`config.mk`:
```
export PLATFORM = ihp-sg13g2
export DESIGN_NAME = fifo_access_ctrl
export DESIGN_NICKNAME = d
export VERILOG_FILES = /design/src/rtl/fifo_access_ctrl.sv
export SDC_FILE = /design/constraint.sdc
export NUM_CORES = 1
export LEC_CHECK = 0
export BUFFER_PORTS_ARGS = -buffer_cell sg13g2_buf_2
export CAP_MARGIN = 20
export CORE_UTILIZATION = 50
export CTS_BUF_LIST = sg13g2_buf_4
export CTS_CLUSTER_DIAMETER = 120
export DETAILED_ROUTE_END_ITERATION = 10
export HOLD_SLACK_MARGIN = 0.1
export PLACE_DENSITY = 0.79
export SLEW_MARGIN = 20
export SYNTH_ARGS = -nofsm -noshare
export SYNTH_HDL_FRONTEND = slang
export SYNTH_SLANG_ARGS = --single-unit
```
`constraint.sdc`:
```
create_clock -name clk -period 3.6 [get_ports clk]
set_input_delay 0.72 -clock clk [delete_from_list [all_inputs] [get_ports clk]]
set_output_delay 0.72 -clock clk [all_outputs]
set_load 0.05 [all_outputs]
```
`src/rtl/fifo_access_ctrl.sv`:
```
// fifo_access_ctrl: push-button front-end for synchronous_fifo.
// Debounces the write/read buttons, arbitrates between them, issues one-cycle
// wr/rd strobes, tracks occupancy and keeps the last written/read bytes for
// the seven-segment display path.
//
// Handshake: a debounced rising edge raises a pending flag that stays up until
// the FSM consumes it in IDLE. A write is accepted only when fifo_full is low
// and a read only when fifo_empty is low. The matching strobe is high for
// exactly the one cycle after acceptance. Read data is taken RD_LAT cycles
// after the read strobe cycle.
module fifo_access_ctrl #(
   parameter int DEB_CYCLES = 250000,
   parameter int DEPTH      = 16,
   parameter int CNT_W      = 5,
   parameter int RD_LAT     = 1
) (
   input  logic             clk,
   input  logic             reset,
   input  logic             btn_wr,
   input  logic             btn_rd,
   input  logic [7:0]       sw_data,
   input  logic             fifo_full,
   input  logic             fifo_empty,
   input  logic [7:0]       fifo_data_out,
   output logic             fifo_wr,
   output logic             fifo_rd,
   output logic [7:0]       fifo_data_in,
   output logic [7:0]       last_wr_data,
   output logic [7:0]       last_rd_data,
   output logic [CNT_W-1:0] occupancy,
   output logic             busy,
   output logic             err_full,
   output logic             err_empty,
   output logic [1:0]       dbg_state
);

   localparam int   DBW      = $clog2(DEB_CYCLES) + 1;
   localparam logic LAT_LAST = (RD_LAT == 2);

   typedef enum logic [1:0] {
      S_IDLE  = 2'd0,
      S_WR    = 2'd1,
      S_RD    = 2'd2,
      S_RWAIT = 2'd3
   } state_t;

   state_t           r_state;
   state_t           w_next;
   logic [1:0]       w_btn;
   logic [1:0]       w_rise;
   logic             r_pend_wr;
   logic             r_pend_rd;
   logic             r_prio;       // 0: write wins a tie, 1: read wins
   logic             r_fifo_wr;
   logic             r_fifo_rd;
   logic [7:0]       r_data_in;
   logic [7:0]       r_last_wr;
   logic [7:0]       r_last_rd;
   logic [CNT_W-1:0] r_occ;
   logic             r_err_full;
   logic             r_err_empty;
   logic             r_lat_cnt;
   logic             w_serve_wr;
   logic             w_serve_rd;
   logic             w_acc_wr;
   logic             w_acc_rd;
   logic             w_ref_wr;
   logic             w_ref_rd;
   logic             w_tog;

   assign w_btn = {btn_rd, btn_wr};

   // Per-button synchronizer + debounce counter + rising-edge pulse.
   // The synchronizer resets to 1 so a button held through reset never looks
   // released; r_arm only opens once a released (low) level has been seen.
   for (genvar g = 0; g < 2; g++) begin : g_deb
      logic [1:0]     r_sync;
      logic [DBW-1:0] r_cnt;
      logic           r_db;
      logic           r_arm;
      logic           r_rise;

      // Count consecutive samples that disagree with the debounced level.
      always_ff @(posedge clk or posedge reset) begin
         if (reset) begin
            r_sync <= 2'b11;
            r_cnt  <= '0;
            r_db   <= 1'b0;
            r_arm  <= 1'b0;
            r_rise <= 1'b0;
         end else begin
            r_sync <= {r_sync[0], w_btn[g]};
            r_rise <= 1'b0;
            if (r_sync[1] != r_db) begin
               if (r_cnt == DBW'(DEB_CYCLES - 1)) begin
                  r_db   <= r_sync[1];
                  r_cnt  <= '0;
                  r_rise <= r_sync[1] & r_arm;
               end else begin
                  r_cnt <= r_cnt + 1'b1;
               end
            end else begin
               r_cnt <= '0;
            end
            if (!r_sync[1] && !r_db) r_arm <= 1'b1;
         end
      end

      assign w_rise[g] = r_rise;
   end

   // Next-state and accept/refuse decisions.
   always_comb begin
      w_next     = r_state;
      w_serve_wr = 1'b0;
      w_serve_rd = 1'b0;
      w_acc_wr   = 1'b0;
      w_acc_rd   = 1'b0;
      w_ref_wr   = 1'b0;
      w_ref_rd   = 1'b0;
      w_tog      = 1'b0;
      case (r_state)
         S_IDLE: begin
            if (r_pend_wr && r_pend_rd) begin
               w_tog = 1'b1;
               if (r_prio) w_serve_rd = 1'b1;
               else        w_serve_wr = 1'b1;
            end else if (r_pend_wr) begin
               w_serve_wr = 1'b1;
            end else if (r_pend_rd) begin
               w_serve_rd = 1'b1;
            end
            if (w_serve_wr) begin
               if (fifo_full) w_ref_wr = 1'b1;
               else begin
                  w_acc_wr = 1'b1;
                  w_next   = S_WR;
               end
            end
            if (w_serve_rd) begin
               if (fifo_empty) w_ref_rd = 1'b1;
               else begin
                  w_acc_rd = 1'b1;
                  w_next   = S_RD;
               end
            end
         end
         S_WR:    w_next = S_IDLE;
         S_RD:    w_next = S_RWAIT;
         S_RWAIT: if (r_lat_cnt == LAT_LAST) w_next = S_IDLE;
         default: w_next = S_IDLE;
      endcase
   end

   // State register.
   always_ff @(posedge clk or posedge reset) begin
      if (reset) r_state <= S_IDLE;
      else       r_state <= w_next;
   end

   // Strobes, pending flags, captured data, occupancy and error flags.
   always_ff @(posedge clk or posedge reset) begin
      if (reset) begin
         r_fifo_wr   <= 1'b0;
         r_fifo_rd   <= 1'b0;
         r_pend_wr   <= 1'b0;
         r_pend_rd   <= 1'b0;
         r_prio      <= 1'b0;
         r_data_in   <= '0;
         r_last_wr   <= '0;
         r_last_rd   <= '0;
         r_occ       <= '0;
         r_err_full  <= 1'b0;
         r_err_empty <= 1'b0;
         r_lat_cnt   <= 1'b0;
      end else begin
         r_fifo_wr <= (w_next == S_WR);
         r_fifo_rd <= (w_next == S_RD);
         // A new edge wins over a same-cycle consume; extra edges are absorbed.
         r_pend_wr <= (r_pend_wr & ~(w_acc_wr | w_ref_wr)) | w_rise[0];
         r_pend_rd <= (r_pend_rd & ~(w_acc_rd | w_ref_rd)) | w_rise[1];
         if (w_tog)    r_prio      <= ~r_prio;
         if (w_acc_wr) r_data_in   <= sw_data;
         if (w_ref_wr) r_err_full  <= 1'b1;
         if (w_ref_rd) r_err_empty <= 1'b1;
         case (r_state)
            S_IDLE: begin
               if (fifo_empty && (r_occ != '0)) r_occ <= '0;
            end
            S_WR: begin
               r_last_wr  <= r_data_in;
               r_err_full <= 1'b0;
               if (r_occ != CNT_W'(DEPTH)) r_occ <= r_occ + 1'b1;
            end
            S_RD: begin
               r_lat_cnt <= 1'b0;
            end
            S_RWAIT: begin
               r_lat_cnt <= r_lat_cnt + 1'b1;
               if (r_lat_cnt == LAT_LAST) begin
                  r_last_rd   <= fifo_data_out;
                  r_err_empty <= 1'b0;
                  if (r_occ != '0) r_occ <= r_occ - 1'b1;
               end
            end
            default: ;
         endcase
      end
   end

   assign fifo_wr      = r_fifo_wr;
   assign fifo_rd      = r_fifo_rd;
   assign fifo_data_in = r_data_in;
   assign last_wr_data = r_last_wr;
   assign last_rd_data = r_last_rd;
   assign occupancy    = r_occ;
   assign busy         = (r_state != S_IDLE);
   assign err_full     = r_err_full;
   assign err_empty    = r_err_empty;
   assign dbg_state    = r_state;

endmodule

```
`ihp-sg13g2_excerpts/config.mk`:
```
# From ihp-sg13g2/config.mk (excerpt)
# The design's config.mk overrides what is set with ?=.
export DONT_USE_CELLS += \
sg13g2_lgcp_1 \
sg13g2_sighold \
sg13g2_slgcp_1 \
sg13g2_dfrbp_2
export MIN_ROUTING_LAYER    ?= Metal2
export MAX_ROUTING_LAYER    ?= Metal5
```
`ihp-sg13g2_excerpts/tech.lef`:
```
# From ihp-sg13g2/lef/sg13g2_tech.lef (excerpt)
LAYER Metal1
  TYPE ROUTING ;
  DIRECTION HORIZONTAL ;
  PITCH 0.42 ;
  WIDTH 0.16 ;
END Metal1
LAYER Metal2
  TYPE ROUTING ;
  DIRECTION VERTICAL ;
  PITCH 0.48 ;
  WIDTH 0.20 ;
END Metal2
LAYER Metal3
  TYPE ROUTING ;
  DIRECTION HORIZONTAL ;
  PITCH 0.42 ;
  WIDTH 0.20 ;
END Metal3
LAYER Metal4
  TYPE ROUTING ;
  DIRECTION VERTICAL ;
  PITCH 0.48 ;
  WIDTH 0.20 ;
END Metal4
LAYER Metal5
  TYPE ROUTING ;
  DIRECTION HORIZONTAL ;
  PITCH 0.42 ;
  WIDTH 0.20 ;
END Metal5
# From ihp-sg13g2/lef/sg13g2_stdcell.lef (excerpt)
SITE CoreSite
  CLASS CORE ;
  SIZE 0.48 BY 3.78 ;
END CoreSite
```
`ihp-sg13g2_excerpts/setRC.tcl`:
```
# From ihp-sg13g2/setRC.tcl (excerpt)
# kohm/um and pF/um, for estimates until the routed wires are extracted.
set_layer_rc -layer Metal2 -resistance 2.53519E-03 -capacitance 1.69121E-04
set_layer_rc -layer Metal3 -resistance 1.54329E-03 -capacitance 1.82832E-04
set_layer_rc -layer Metal4 -resistance 6.31424E-04 -capacitance 1.66454E-04
set_layer_rc -layer Metal5 -resistance 6.84051E-04 -capacitance 8.57431E-05
set_wire_rc -signal -resistance 2.07259E-03 -capacitance 1.73072E-04
set_wire_rc -clock -resistance 2.48603E-03 -capacitance 1.44812E-04
```
`ihp-sg13g2_excerpts/cells.lib`:
```
/* An excerpt, not the whole library; the values are those that the flow read. Cells: for some kinds
   of gate, the type with the most total area after synthesis of the first run. It also covers part
   of the worst setup path after layout of the first run. Delay tables are given for some arcs of
   that path, cut to the rows and columns near its slews and loads. The other tables are samples,
   cut to their first index points. Everything else is left out. */
/* ihp-sg13g2/lib/sg13g2_stdcell_typ_1p20V_25C.lib */
library (sg13g2_stdcell_typ_1p20V_25C) {
  delay_model : table_lookup;
  capacitive_load_unit (1,pf);
  leakage_power_unit : "1pW";
  time_unit : "1ns";
  voltage_unit : "1V";
  input_threshold_pct_fall : 50;
  input_threshold_pct_rise : 50;
  nom_temperature : 25;
  nom_voltage : 1.2;
  output_threshold_pct_fall : 50;
  output_threshold_pct_rise : 50;
  slew_lower_threshold_pct_fall : 20;
  slew_lower_threshold_pct_rise : 20;
  slew_upper_threshold_pct_fall : 80;
  slew_upper_threshold_pct_rise : 80;
  operating_conditions (sg13g2_stdcell_typ_1p20V_25C) {
    process : 1;
    temperature : 25;
    voltage : 1.2;
  }
  power_lut_template (POWER_7x7ds1) {
    variable_1 : input_transition_time;
    variable_2 : total_output_net_capacitance;
  }
  lu_table_template (TIMING_DELAY_7x7ds1) {
    variable_1 : input_net_transition;
    variable_2 : total_output_net_capacitance;
  }
  power_lut_template (passive_POWER_7x1ds1) {
    variable_1 : input_transition_time;
  }
  cell (sg13g2_buf_2) {
    area : 9.072;
    pin (X) {
      direction : "output";
      function : "A";
      timing () {
        related_pin : "A";
        timing_sense : positive_unate;
        timing_type : combinational;
        cell_fall (TIMING_DELAY_7x7ds1) {
          index_1 ("0.0186, 0.0966");
          index_2 ("0.0468, 0.078, 0.1296");
          values ( \
            "0.122568, 0.157706, 0.215185", \
            "0.160149, 0.195372, 0.252816" \
          );
        }
      }
    }
    pin (A) {
      direction : "input";
      capacitance : 0.00261926;
    }
  }
  cell (sg13g2_dfrbpq_1) {
    area : 48.9888;
    cell_leakage_power : 510.516;
    pin (Q) {
      direction : "output";
      function : "IQ";
      timing () {
        related_pin : "CLK";
        timing_sense : non_unate;
        timing_type : rising_edge;
        cell_fall (TIMING_DELAY_7x7ds1) {
          index_1 ("0.0186, 0.0966");
          index_2 ("0.001, 0.0234, 0.039");
          values ( \
            "0.154285, 0.209118, 0.243731", \
            "0.191894, 0.246853, 0.281603" \
          );
        }
      }
    }
    pin (CLK) {
      direction : "input";
      capacitance : 0.00276968;
      internal_power () {
        rise_power (passive_POWER_7x1ds1) {
          index_1 ("0.0186, 0.0966, 0.174");
          values ( \
            "0.0110468, 0.0106605, 0.0106869" \
          );
        }
      }
    }
    pin (D) {
      direction : "input";
      capacitance : 0.00141962;
    }
    pin (RESET_B) {
      direction : "input";
      capacitance : 0.00508666;
    }
    ff (IQ,IQN) {
      clear : "RESET_B'";
      clocked_on : "CLK";
      next_state : "D";
    }
  }
  cell (sg13g2_inv_1) {
    area : 5.4432;
    pin (Y) {
      direction : "output";
      function : "!(A)";
      timing () {
        related_pin : "A";
        timing_sense : negative_unate;
        timing_type : combinational;
        cell_fall (TIMING_DELAY_7x7ds1) {
          index_1 ("0.0966, 0.174");
          index_2 ("0.001, 0.0234");
          values ( \
            "0.0396842, 0.11785", \
            "0.0504068, 0.151895" \
          );
        }
      }
    }
    pin (A) {
      direction : "input";
      capacitance : 0.00286745;
    }
  }
  cell (sg13g2_mux2_1) {
    area : 18.144;
    cell_leakage_power : 246.339;
    pin (X) {
      direction : "output";
      function : "(!S*A0)+(S*A1)";
      internal_power () {
        related_pin : "S";
        rise_power (POWER_7x7ds1) {
          index_1 ("0.0186, 0.0966, 0.174");
          index_2 ("0.001, 0.0234");
          values ( \
            "0.00907677, 0.00945737", \
            "0.00898543, 0.00934673", \
            "0.00895423, 0.00924473" \
          );
        }
      }
    }
    pin (A0) {
      direction : "input";
      capacitance : 0.00278055;
    }
    pin (A1) {
      direction : "input";
      capacitance : 0.00288461;
    }
    pin (S) {
      direction : "input";
      capacitance : 0.00505031;
    }
  }
  cell (sg13g2_nor2_1) {
    area : 7.2576;
    cell_leakage_power : 82.9235;
    pin (Y) {
      direction : "output";
      function : "!(A+B)";
      timing () {
        related_pin : "A";
        timing_sense : negative_unate;
        timing_type : combinational;
        cell_rise (TIMING_DELAY_7x7ds1) {
          index_1 ("0.0186, 0.0966, 0.174");
          index_2 ("0.001, 0.0234");
          values ( \
            "0.0419479, 0.172917", \
            "0.0656106, 0.20404", \
            "0.078468, 0.231196" \
          );
        }
      }
    }
    pin (A) {
      direction : "input";
      capacitance : 0.00304068;
    }
    pin (B) {
      direction : "input";
      capacitance : 0.00291906;
    }
  }
  cell (sg13g2_xnor2_1) {
    area : 14.5152;
    cell_leakage_power : 194.767;
    pin (Y) {
      direction : "output";
      function : "!(A^B)";
    }
    pin (A) {
      direction : "input";
      capacitance : 0.00562179;
    }
    pin (B) {
      direction : "input";
      capacitance : 0.00508831;
    }
  }
}
```
=== Yosys cells after proc, flatten, opt, wreduce, memory -nomap -nowiden ===
Index checks and enable logic that the tools add are counted.

* Divide/modulo/power cells: 0
* Reduce and logical (&&, ||, !) cells: 18
* Muxes and demuxes: 48
* Order comparisons: 0
* Eq/ne operators: 14
* $mul: 0
* Bitwise gates (word level): 12
* $add $sub $neg: 5
* Shift-type cells: 0

{| class="wikitable"
|+ Operator list
! cell !! count
|-
| two-way mux 19 bit || 4
|-
| adder 19 x 1 -> 19 bit, second input constant || 2
|-
| equality test 19 x 18 -> 1 bit, second input constant || 2
|-
| two-way mux 1 bit || 32
|-
| two-way mux 5 bit || 4
|-
| case mux 5 bit (3 select lines) || 1
|-
| two-way mux 2 bit || 5
|-
| inequality test 2 bit, second input constant || 4
|-
| case mux 2 bit (4 select lines) || 1
|-
| equality test 2 bit, second input constant || 3
|-
| AND reduction 2 bit || 3
|-
| nonzero test 2 bit || 3
|-
| adder 5 x 1 -> 5 bit, second input constant || 1
|-
| inequality test 5 bit, second input constant || 1
|-
| AND reduction 5 bit || 1
|-
| nonzero test 5 bit || 1
|-
| subtractor 5 x 1 -> 5 bit, second input constant || 1
|-
| bitwise AND 1 bit || 4
|-
| equality test 2 x 1 -> 1 bit, second input constant || 2
|-
| logical AND 1 bit || 4
|-
| zero test 1 bit || 4
|-
| NOT 1 bit || 4
|-
| OR 1 bit || 4
|-
| nonzero test 3 bit || 1
|-
| other kinds (4) || 5
|}

* Word-level logic and storage cells: 120
* ROM bits: 0
* Output and inout bits: 36
* Flip-flop bits (word level): 87
* RAM bits: 0
* Bits in latches: 0
* Input port bits: 22
* Memories kept: 0

=== Logic depth before layout (Yosys ltp) ===
Gate-level depths: netlist of the first run.

* Depth in word-level cells: 10
* Depth in mapped cells: 6

=== Worst setup path before layout of the first run ===
OpenSTA, ideal clock, no wires.

* Path type: register to output
* Start: register r_state[1], in the netlist dbg_state[1]
* End: output busy
* Path slack: 2.130 ns
* Arrival time: 0.750 ns
* Stages on the path, launching flop included: 4
* Cell sequence: dfrbpq_1 -> buf_2 -> nor2_1 -> inv_1

* Cells in the longest elaborated chain, start to end: 1

{| class="wikitable"
|+ RTL lines
! what !! line !! source
|-
| start: declaration || 47 || <nowiki>state_t r_state;</nowiki>
|-
| start signal: assignment || 158 || <nowiki>else r_state <= w_next;</nowiki>
|-
| nonzero test 2 bit || 217 || <nowiki>assign busy = (r_state != S_IDLE);</nowiki>
|-
| end: declaration || 31 || <nowiki>output logic busy,</nowiki>
|}

Every way passes these cells.

=== Worst setup path after layout of the first run ===
Same ends and word-level chain as after synthesis.

=== Use of the excerpt's cells after synthesis of the first run ===
{| class="wikitable"
|+ Cells by type
! cell type !! count !! area of all instances (sq um)
|-
| dfrbpq_1 || 87 || 4262.0
|-
| mux2_1 || 26 || 471.7
|-
| nor2_1 || 49 || 355.6
|-
| xnor2_1 || 20 || 290.3
|-
| inv_1 || 23 || 125.2
|-
| buf_2 || 4 || 36.3
|-
| types not in the excerpt (21) || 142 || 1509.6
|-
| all cells || 351 || 7050.8
|}

=== Worst setup path after layout of the first run, arc by arc ===
With extracted wires. A load is pins plus wire; the timer also models wire resistance, so a delay can differ from the table's value at that load.

* Path type: register to output
* Launch clock arrival: 0.2878 ns

{| class="wikitable"
|+ Arc by arc
! cell type !! pins !! edge in and out !! input wire delay (ns) !! input slew (ns) !! fanout !! load capacitance (pF) !! cell delay (ns)
|-
| dfrbpq_1 || CLK->Q || rise->fall || 0.0000 || 0.0469 || 6 || 0.0243 || 0.2246
|-
| nor2_1 || A->Y || fall->rise || 0.0004 || 0.0805 || 4 || 0.0175 || 0.1615
|-
| inv_1 || A->Y || rise->fall || 0.0000 || 0.1604 || 1 || 0.0043 || 0.0630
|-
| buf_2 || A->X || fall->fall || 0.0000 || 0.0433 || 1 || 0.0524 || 0.1402
|}

* Arrival time: 0.8784 ns
* Data required time: 2.8800 ns
* Path slack: 2.0016 ns

==> flow_summary.ini, run 1 <==
[placed_design]
port_buffers = 57
hpwl_mm = 7.98
gp_congestion = 0.466
pre_cts_ws_ns = 1.78
place_inst = 417

[drt]
first_pass_iters = 4
num_vias = 2731
antenna_left = 0
routed_wl_mm = 10.7
wl_per_cell_um = 24.1
post-route-drc-count = 0
first_iter_violations = 161
vias_per_cell = 6.16

[grt]
grt_pass1_wl_mm = 17.5
grt_overflow_total = 0
grt_max_degree = 17
grt_pass1_vias = 2794
antenna_found_initial = 0
grt.total_usage_pct = 6.35

[clocking]
postCtsSetupBuffers = 0
clock_path_buffers = 2
clock_sinks = 87
cts_hold_buf = 0
clkTransAtPathRegs_ns = 0.05
cts_tree = done
clock_latency_ns = 0.29
h-tree-depth = 4
cts_buffers = 17
cts-root-buf = buf_4
cts_resized = 0

[floorplanning]
io_pins = 58
dieArea_sq_um = 23600
rows = 31
die_h_um = 154
die_w_um = 154
core_area_sq_um = 13800
start_util_pct = 51.0
taps = 0

[finish]
fin_cells = 443
final_nets = 458
drive_gt1_share_pct = 17.6
fin_util_pct = 57.1
antenna_cells = 0
synthToLayoutAreaGrowth_pct = 12.1

[sta]
rsz0062_at_grt = false
slew_violations = 0
setup_violations = 0
layout_setup_ws_ns = 2.00
slew-limit-headroom_pct = 85.3
tightest_slew_ns = 0.368
period_share_pct = 44.4
hold_viol = 0
post-route-min-period_ns = 1.60
finalSetupTns_ns = 0
drv_fanout = 1
fmax_ghz = 0.626
skew_ns = 0.00816

[power]
ir_drop_v = 0.00266
p_leak_nw = 412
pwr-share-comb_pct = 3.6
switchingPower_uw = 265
p_seq_share_pct = 74.3
power_per_cell_area_nw_per_um2 = 225
total_power_mw = 1.78
p_int_mw = 1.51
clkPwrFrac_pct = 22.2
swShare_pct = 14.9

[hold_path]
holdCritPathClass = flip-flop to flip-flop
whs_path_depth = 0

[setup_path]
cpMaxStageDelayCell = dfrbpq_1
crit_path_max_fanout = 6
critPathKind = flip-flop to primary output
start_kind = flip-flop
cp.required_ns = 2.88
cp_cell_sequence = nor2_1, inv_1, buf_2
worstSetupEndpointType = primary output
reg2regPathDepth = 5
arrival_ns = 0.88
slowest_delay_ns = 0.22

[flow_run]
cap_viol_max_count = 0

[synthesis]
avgSynthCellArea_sq_um = 20.1
yosys.cell_types.count = 27
syn_inst = 351
ys_seq_elements = 87
synthFlopType = dfrbpq_1
synth_seq_area_share_pct = 60.4
netlist_area_sq_um = 7050
yosys_warnings = 1
synth_nets = 373

[run_status]
outcome = complete, but fails checks
violations = max-fanout violations
## critical path, delay by kind of cell (launching register included)
family	cells	cell delay, ns
AND/OR/NAND/NOR	1	0.16
flip-flops	1	0.22
buffers and inverters	2	0.20
## per-stage QoR
stage               hold WS, ns  instance area, sq um
floorplan                 0.184                  7050
global placement          0.188                  7610
detailed placement        0.189                  7610
CTS                       0.198                  7910
global route              0.207                  7910
finish                    0.198                  7910
## synthesized netlist by cell type (6+ instances only)
| library cell | n | area share (%) |
|---|---|---|
| dfrbpq_1 | 87 | 60 |
| nor2_1 | 49 | 5.0 |
| mux2_1 | 26 | 6.7 |
| inv_1 | 23 | 1.8 |
| nand2_1 | 20 | 2.1 |
| xnor2_1 | 20 | 4.1 |
| xor2_1 | 18 | 3.7 |
| o21ai_1 | 16 | 2.1 |
| nand3_1 | 12 | 1.5 |
| nand4_1 | 12 | 1.9 |
| nand2b_1 | 11 | 1.4 |
| a21oi_1 | 9 | 1.2 |
| nor4_1 | 6 | 0.93 |
## layer usage
metal   wire (um)  track usage, %  up-vias
Metal3       4460            9.30       77
Metal5          0               0        -
Metal2       5820            17.0     1225
Metal1          -               -     1429
Metal4        394               0        0
## power by group through the flow
stage / registers, mW / clock network (mW) / logic (mW)
final: 1.32 / 0.394 / 0.0635
after global routing: 1.32 / 0.439 / 0.0688
after CTS: 1.32 / 0.402 / 0.0645
after detailed placement: 1.34 / 0 / 0.0641
after global placement: 1.34 / 0 / 0.0629
after floorplan: 1.35 / 0 / 0.0235
## sequential cells by signal (all words and copies together), names as in the netlist
| name | flops |
|---|---|
| last_wr_data | 8 |
| g_deb.r_rise | 2 |
| err_full | 1 |
| last_rd_data | 8 |
| r_prio | 1 |
| occupancy | 5 |
| r_lat_cnt | 1 |
| fifo_rd | 1 |
| r_pend_rd | 1 |
| fifo_data_in | 8 |
| dbg_state | 2 |
| err_empty | 1 |
| g_deb.r_arm | 2 |
| fifo_wr | 1 |
| g_deb.r_sync | 4 |
| g_deb.r_cnt | 38 |
| g_deb.r_db | 2 |
| r_pend_wr | 1 |
## cell type report
| class | instances | area [sq um] |
|---|---|---|
| Clock buffer | 17 | 247 |
| Sequential cell | 87 | 4260 |
| Timing Repair Buffer | 76 | 655 |
| Clock inverter | 9 | 49.0 |
| Fill cell | 708 | 5930 |
| Inverter | 23 | 125 |
| Multi-Input combinational cell | 231 | 2570 |
## kinds of logic after synthesis
kind of cell | share of synthesized area [%]
compound gates | 4.37
xor+xnor | 7.82
flops | 60.4
mux | 6.69
buf+inv | 3.11
simple gates | 17.6
## worst paths after layout
check	slack (ns)	startpoint	to
min in group asynchronous	0.76	reset	last_rd_data[3]
worst max-delay path	2.00	dbg_state[1]	busy
worst min-delay path	0.20	g_deb[0].r_sync[0]	g_deb[0].r_sync[1]
worst max register to register	2.11	g_deb[0].r_cnt[0]	g_deb[0].r_cnt[17]
max in group asynchronous	2.11	reset	g_deb[0].r_cnt[1]
worst min register to register	0.20	g_deb[0].r_sync[0]	g_deb[0].r_sync[1]
## cells in the final DEF (no fill, tap or decap), drive strengths merged, types with 2 or more instances in the layout
cell    instances
nor2           49
nand2b         11
dfrbpq         87
inv            32
or2             4
nand3b          2
a21o            3
mux2           26
nand3          12
xnor2          20
a21oi           9
nor4           10
nand4          12
xor2           18
buf            93
or3             5
nor2b           2
nand2          20
nor3            5
o21ai          16
a221oi          3
and4            2
(Power assumes the default switching activity.)
==> inputs of run 2 (changes only) <==
==> constraint.sdc (replaced) <==
create_clock -name clk -period 1.48 [get_ports clk]
set_input_delay 0.296 -clock clk [delete_from_list [all_inputs] [get_ports clk]]
set_output_delay 0.296 -clock clk [all_outputs]
set_load 0.05 [all_outputs]
==> flow_summary.ini, run 2 (synthesized netlist as in run 1, its figures left out) <==
[setup_path]
cpMaxStageDelayCell = dfrbpq_1
cp_num_cells = 6
critPathKind = flip-flop to flip-flop
worst-path-buf-inv = 1
r2r_end = g_deb[0].r_cnt[15]
start_kind = flip-flop
r2r-start = g_deb[0].r_cnt[0]
reg2regPathDepth = 6
crit_path_max_fanout = 7
r2r_slack_ns = 0.15
cp_cell_sequence = nand4_1, nor4_2, nand4_1, buf_1, or3_1, a21oi_1
cp_top_family = simple AND/OR/NAND/NOR gates
crit_start = g_deb[0].r_cnt[0]
worstSetupEndpointType = flip-flop
slowest_delay_ns = 0.25
cp_common_cell = nand4_1
crit_path_end = g_deb[0].r_cnt[15]
arrival_ns = 1.49
cp.required_ns = 1.64

[grt]
grt.total_usage_pct = 6.52
antenna_found_initial = 0
grt_max_degree = 17
grt_pass1_vias = 2857
grt_overflow_total = 0
grt_pass1_wl_mm = 18.0

[sta]
drv_fanout = 1
whs_ns = 0.170
period_share_pct = 89.8
slew-limit-headroom_pct = 86.6
setup_violations = 0
finalSetupTns_ns = 0
skew_ns = 0.00615
rsz0062_at_grt = false
layout_setup_ws_ns = 0.151
fmax_ghz = 0.752
post-route-min-period_ns = 1.33
slew_violations = 0
tightest_slew_ns = 0.335
hold_viol = 0

[finish]
final_common_cell = dfrbpq_1
largest_reg_flops = 38
antenna_cells = 0
mostFrequentLayoutCells = dfrbpq_1 (87), buf_2 (58), nor2_1 (49)
regMostFlops = g_deb.r_cnt
drive_gt1_share_pct = 18.0
fill_cells = 709
fin_cells = 450
final_nets = 465
synthToLayoutAreaGrowth_pct = 13.4

[power]
clkPwrFrac_pct = 22.0
power_per_cell_area_nw_per_um2 = 541
swShare_pct = 14.8
ir_drop_v = 0.00510
pwr-share-comb_pct = 3.8
p_int_mw = 3.69
total_power_mw = 4.32
p_seq_share_pct = 74.3
p_leak_nw = 407
switchingPower_uw = 638

[run_status]
outcome = complete, but fails checks
violations = max-fanout violations

[drt]
routed_wl_mm = 10.8
metal2Wirelength_mm = 6.15
vias_per_cell = 6.02
num_vias = 2709
post-route-drc-count = 0
wl_metal3_mm = 4.48
wl_per_cell_um = 24.0
first_iter_violations = 140
first_pass_iters = 4
antenna_left = 0
metal4_length_um = 178

[flow_run]
cap_viol_max_count = 0

[floorplanning]
taps = 0
dieArea_sq_um = 23600
io_pins = 58
core_area_sq_um = 13800
die_w_um = 154
start_util_pct = 51.0
die_h_um = 154
rows = 31

[placed_design]
place_inst = 422
gp_congestion = 0.461
pre_cts_ws_ns = 0.159
port_buffers = 57
hpwl_mm = 8.23

[clocking]
cts_tree = done
cts-root-buf = buf_4
clock_path_buffers = 2
clock_sinks = 87
clkTransAtPathRegs_ns = 0.05
cts_buffers = 17
clock_latency_ns = 0.29
h-tree-depth = 4
postCtsSetupBuffers = 0

[hold_path]
holdCritPathClass = input pin to flip-flop
run 2: cell types whose count changed in the layout (fill, tap and decap cells not counted):
cell	previous run	this run
buf_1	19	22
buf_2	57	58
buf_8	0	1
dlygate4sd3_1	0	2
inv_1	32	31
inv_2	0	1
run 2: area by class of cell:
cell class                      count  area, sq um  area share (%)
Clock inverter                      9         49.0           0.613
Timing Repair Buffer               83          742            9.28
Sequential cell                    87         4260            53.3
Multi-Input combinational cell    231         2570            32.1
Inverter                           23          127            1.59
Clock buffer                       17          247            3.09
run 2: routing by layer:
layer	part of all wire (%)	global-route usage, %	vias up
Metal5	0	0	-
Metal4	1.6	0	0
Metal2	57	18.1	1219
Metal1	-	-	1447
Metal3	41	9.12	43
run 2: power by group through the flow:
stage	sequential [mW]	combinational, mW	clock, mW
after CTS	3.21	0.163	0.975
after floorplan	3.29	0.0573	0
after detailed placement	3.25	0.162	0
after global placement	3.25	0.160	0
final	3.21	0.164	0.949
after global routing	3.21	0.178	1.07
run 2: repair_timing:
action | CTS | global route
hold buffers | 0 | 2
endpoints found under the setup margin | 0 | 0
hold endpoints to repair | 0 | 2
resized for setup | 0 | 0
run 2: stage by stage:
step	utilization (%)	instance area, sq um
after floorplan	-	7050
after global placement	55.4	7670
after detailed placement	55.4	7670
after CTS	57.6	7960
after global routing	57.8	8000
final	57.8	8000
run 2: how the worst min path moves through the flow:
stage	start	endpoint	slack (ns)	depth (start not counted)
floorplan	g_deb[0].r_sync[0]	g_deb[0].r_sync[1]	0.18	0
global placement	g_deb[1].r_sync[0]	g_deb[1].r_sync[1]	0.18	0
detailed placement	g_deb[0].r_sync[0]	g_deb[0].r_sync[1]	0.18	0
CTS	btn_wr	g_deb[0].r_sync[0]	0.10	2
global route	fifo_empty	fifo_rd	0.14	2
finish	fifo_empty	fifo_rd	0.17	2
run 2: worst reg2reg max path: stages (launching register included):
cell and delay [ns]:
dfrbpq_1 0.25, nand4_1 0.19, nor4_2 0.24, nand4_1 0.14, buf_1 0.15, or3_1 0.16, a21oi_1 0.08
==> inputs of run 3 (changes only) <==
--- a/config.mk
+++ b/config.mk
@@ -5,6 +5,7 @@
 export SDC_FILE = /design/constraint.sdc
 export NUM_CORES = 1
 export LEC_CHECK = 0
+export ABC_AREA = 0
 export BUFFER_PORTS_ARGS = -buffer_cell sg13g2_buf_2
 export CAP_MARGIN = 20
 export CORE_UTILIZATION = 50
@@ -13,6 +14,7 @@
 export DETAILED_ROUTE_END_ITERATION = 10
 export HOLD_SLACK_MARGIN = 0.1
 export PLACE_DENSITY = 0.79
+export SETUP_SLACK_MARGIN = 0.5
 export SLEW_MARGIN = 20
 export SYNTH_ARGS = -nofsm -noshare
 export SYNTH_HDL_FRONTEND = slang
==> flow_summary.ini, run 3 (synthesized netlist as in run 1, its figures left out) <==
[clocking]
clock_sinks = 87
cts_tree = done
clock_path_buffers = 2
cts_buffers = 17
clkTransAtPathRegs_ns = 0.05
clock_latency_ns = 0.28
cts-root-buf = buf_4
h-tree-depth = 4

[power]
power_per_cell_area_nw_per_um2 = 461
p_leak_nw = 353
total_power_mw = 4.41
ir_drop_v = 0.00994

[setup_path]
cp.required_ns = 1.64
arrival_ns = 1.37
cp_cell_sequence = nand4_1, buf_2, nor4_2, nand4_1, buf_2, or3_1, a21oi_2
cp_top_family = simple AND/OR/NAND/NOR gates
worstSetupEndpointType = flip-flop
slowest_delay_ns = 0.20
worst-path-buf-inv = 2
cpMaxStageDelayCell = dfrbpq_2
start_kind = flip-flop
critPathKind = flip-flop to flip-flop
crit_path_max_fanout = 7

[finish]
synthToLayoutAreaGrowth_pct = 35.7
regMostFlops = g_deb.r_cnt
fin_util_pct = 69.1
final_nets = 573
mostFrequentLayoutCells = buf_1 (94), buf_2 (62), dfrbpq_1 (55)
final_area_sq_um = 9570
fill_cells = 544
drive_gt1_share_pct = 33.0
largest_reg_flops = 38
antenna_cells = 0
final_common_cell = buf_1

[floorplanning]
io_pins = 58
die_h_um = 154
start_util_pct = 51.0
die_w_um = 154
rows = 31
dieArea_sq_um = 23600
taps = 0
core_area_sq_um = 13800

[drt]
num_vias = 3418
routed_wl_mm = 14.2
vias_per_cell = 6.06
wl_per_cell_um = 25.3
antenna_left = 0
post-route-drc-count = 0
first_pass_iters = 4
first_iter_violations = 301

[sta]
skew_ns = 0.00927
rsz0062_at_grt = true
tightest_slew_ns = 0.274
period_share_pct = 81.5
layout_setup_ws_ns = 0.273
setup_violations = 0
fmax_ghz = 0.829
slew-limit-headroom_pct = 89.1
slew_violations = 0
finalSetupTns_ns = 0
drv_fanout = 1
post-route-min-period_ns = 1.21
hold_viol = 0

[grt]
antenna_found_initial = 0
grt_pass1_wl_mm = 19.4
grt_max_degree = 17
grt.total_usage_pct = 7.01
grt_pass1_vias = 3133
grt_overflow_total = 0

[hold_path]
holdCritPathClass = input pin to flip-flop

[placed_design]
placed_area_sq_um = 7710
gp_congestion = 0.459
pre_cts_ws_ns = 0.244
hpwl_mm = 7.92
port_buffers = 57

[run_status]
outcome = complete, but fails checks
violations = max-fanout violations

[flow_run]
cap_viol_max_count = 0
-- run 3: area by class of cell --
type                            instances  area [sq um]  share of cell area, %
Timing Repair Buffer                  191          2030                   21.2
Clock inverter                         15          81.6                  0.853
Sequential cell                        87          4320                   45.2
Clock buffer                           17           247                   2.58
Inverter                               23           138                   1.44
Multi-Input combinational cell        231          2750                   28.8
-- run 3: what timing repair did --
item / CTS / global route
hold endpoints to repair: 0 / 2
gates resized for setup: 54 / 71
gates cloned: 0 / 0
setup buffers: 55 / 53
endpoints found under the setup margin: 54 / 95
hold buffers: 0 / 2
pin swaps: 23 / 41
-- run 3: final timing paths --
path,startpoint,to,slack (ns),cells past startpoint
max in group asynchronous,reset,g_deb[0].r_db,0.74,4
hold / removal,fifo_empty,fifo_rd,0.20,2
min in group asynchronous,reset,g_deb[0].r_cnt[18],0.38,3
setup / recovery,g_deb[0].r_cnt[5],g_deb[0].r_cnt[16],0.27,7
hold reg to reg,g_deb[0].r_sync[0],g_deb[0].r_sync[1],0.20,0
setup reg to reg,g_deb[0].r_cnt[5],g_deb[0].r_cnt[16],0.27,7
-- run 3: worst register-to-register path, delay by kind of cell, from the launching register on --
family / cells / stage delay [ns]
AO/OA/AOI/OAI: 1 / 0.07
buffers and inverters: 2 / 0.24
flip-flops: 1 / 0.20
AND/OR/NAND/NOR: 4 / 0.57
-- run 3: where the power goes --
part	internal, mW	switching (mW)
registers	3.19	0.0212
logic	0.0851	0.119
clock network	0.450	0.536
-- run 3: layer usage --
layer	up-vias	GRT usage [%]	routed length [um]
Metal1	1670	-	-
Metal4	6	0.136	965
Metal2	1597	19.1	7930
Metal5	-	0	44
Metal3	145	9.95	5310
-- run 3: metrics by stage --
stage / hold slack (ns) / std cells
2_1_floorplan: 0.184 / 351
3_3_place_gp: 0.185 / 422
3_5_place_dp: 0.186 / 422
4_1_cts: 0.102 / 509
5_1_grt: 0.153 / 564
6_report: 0.197 / 564
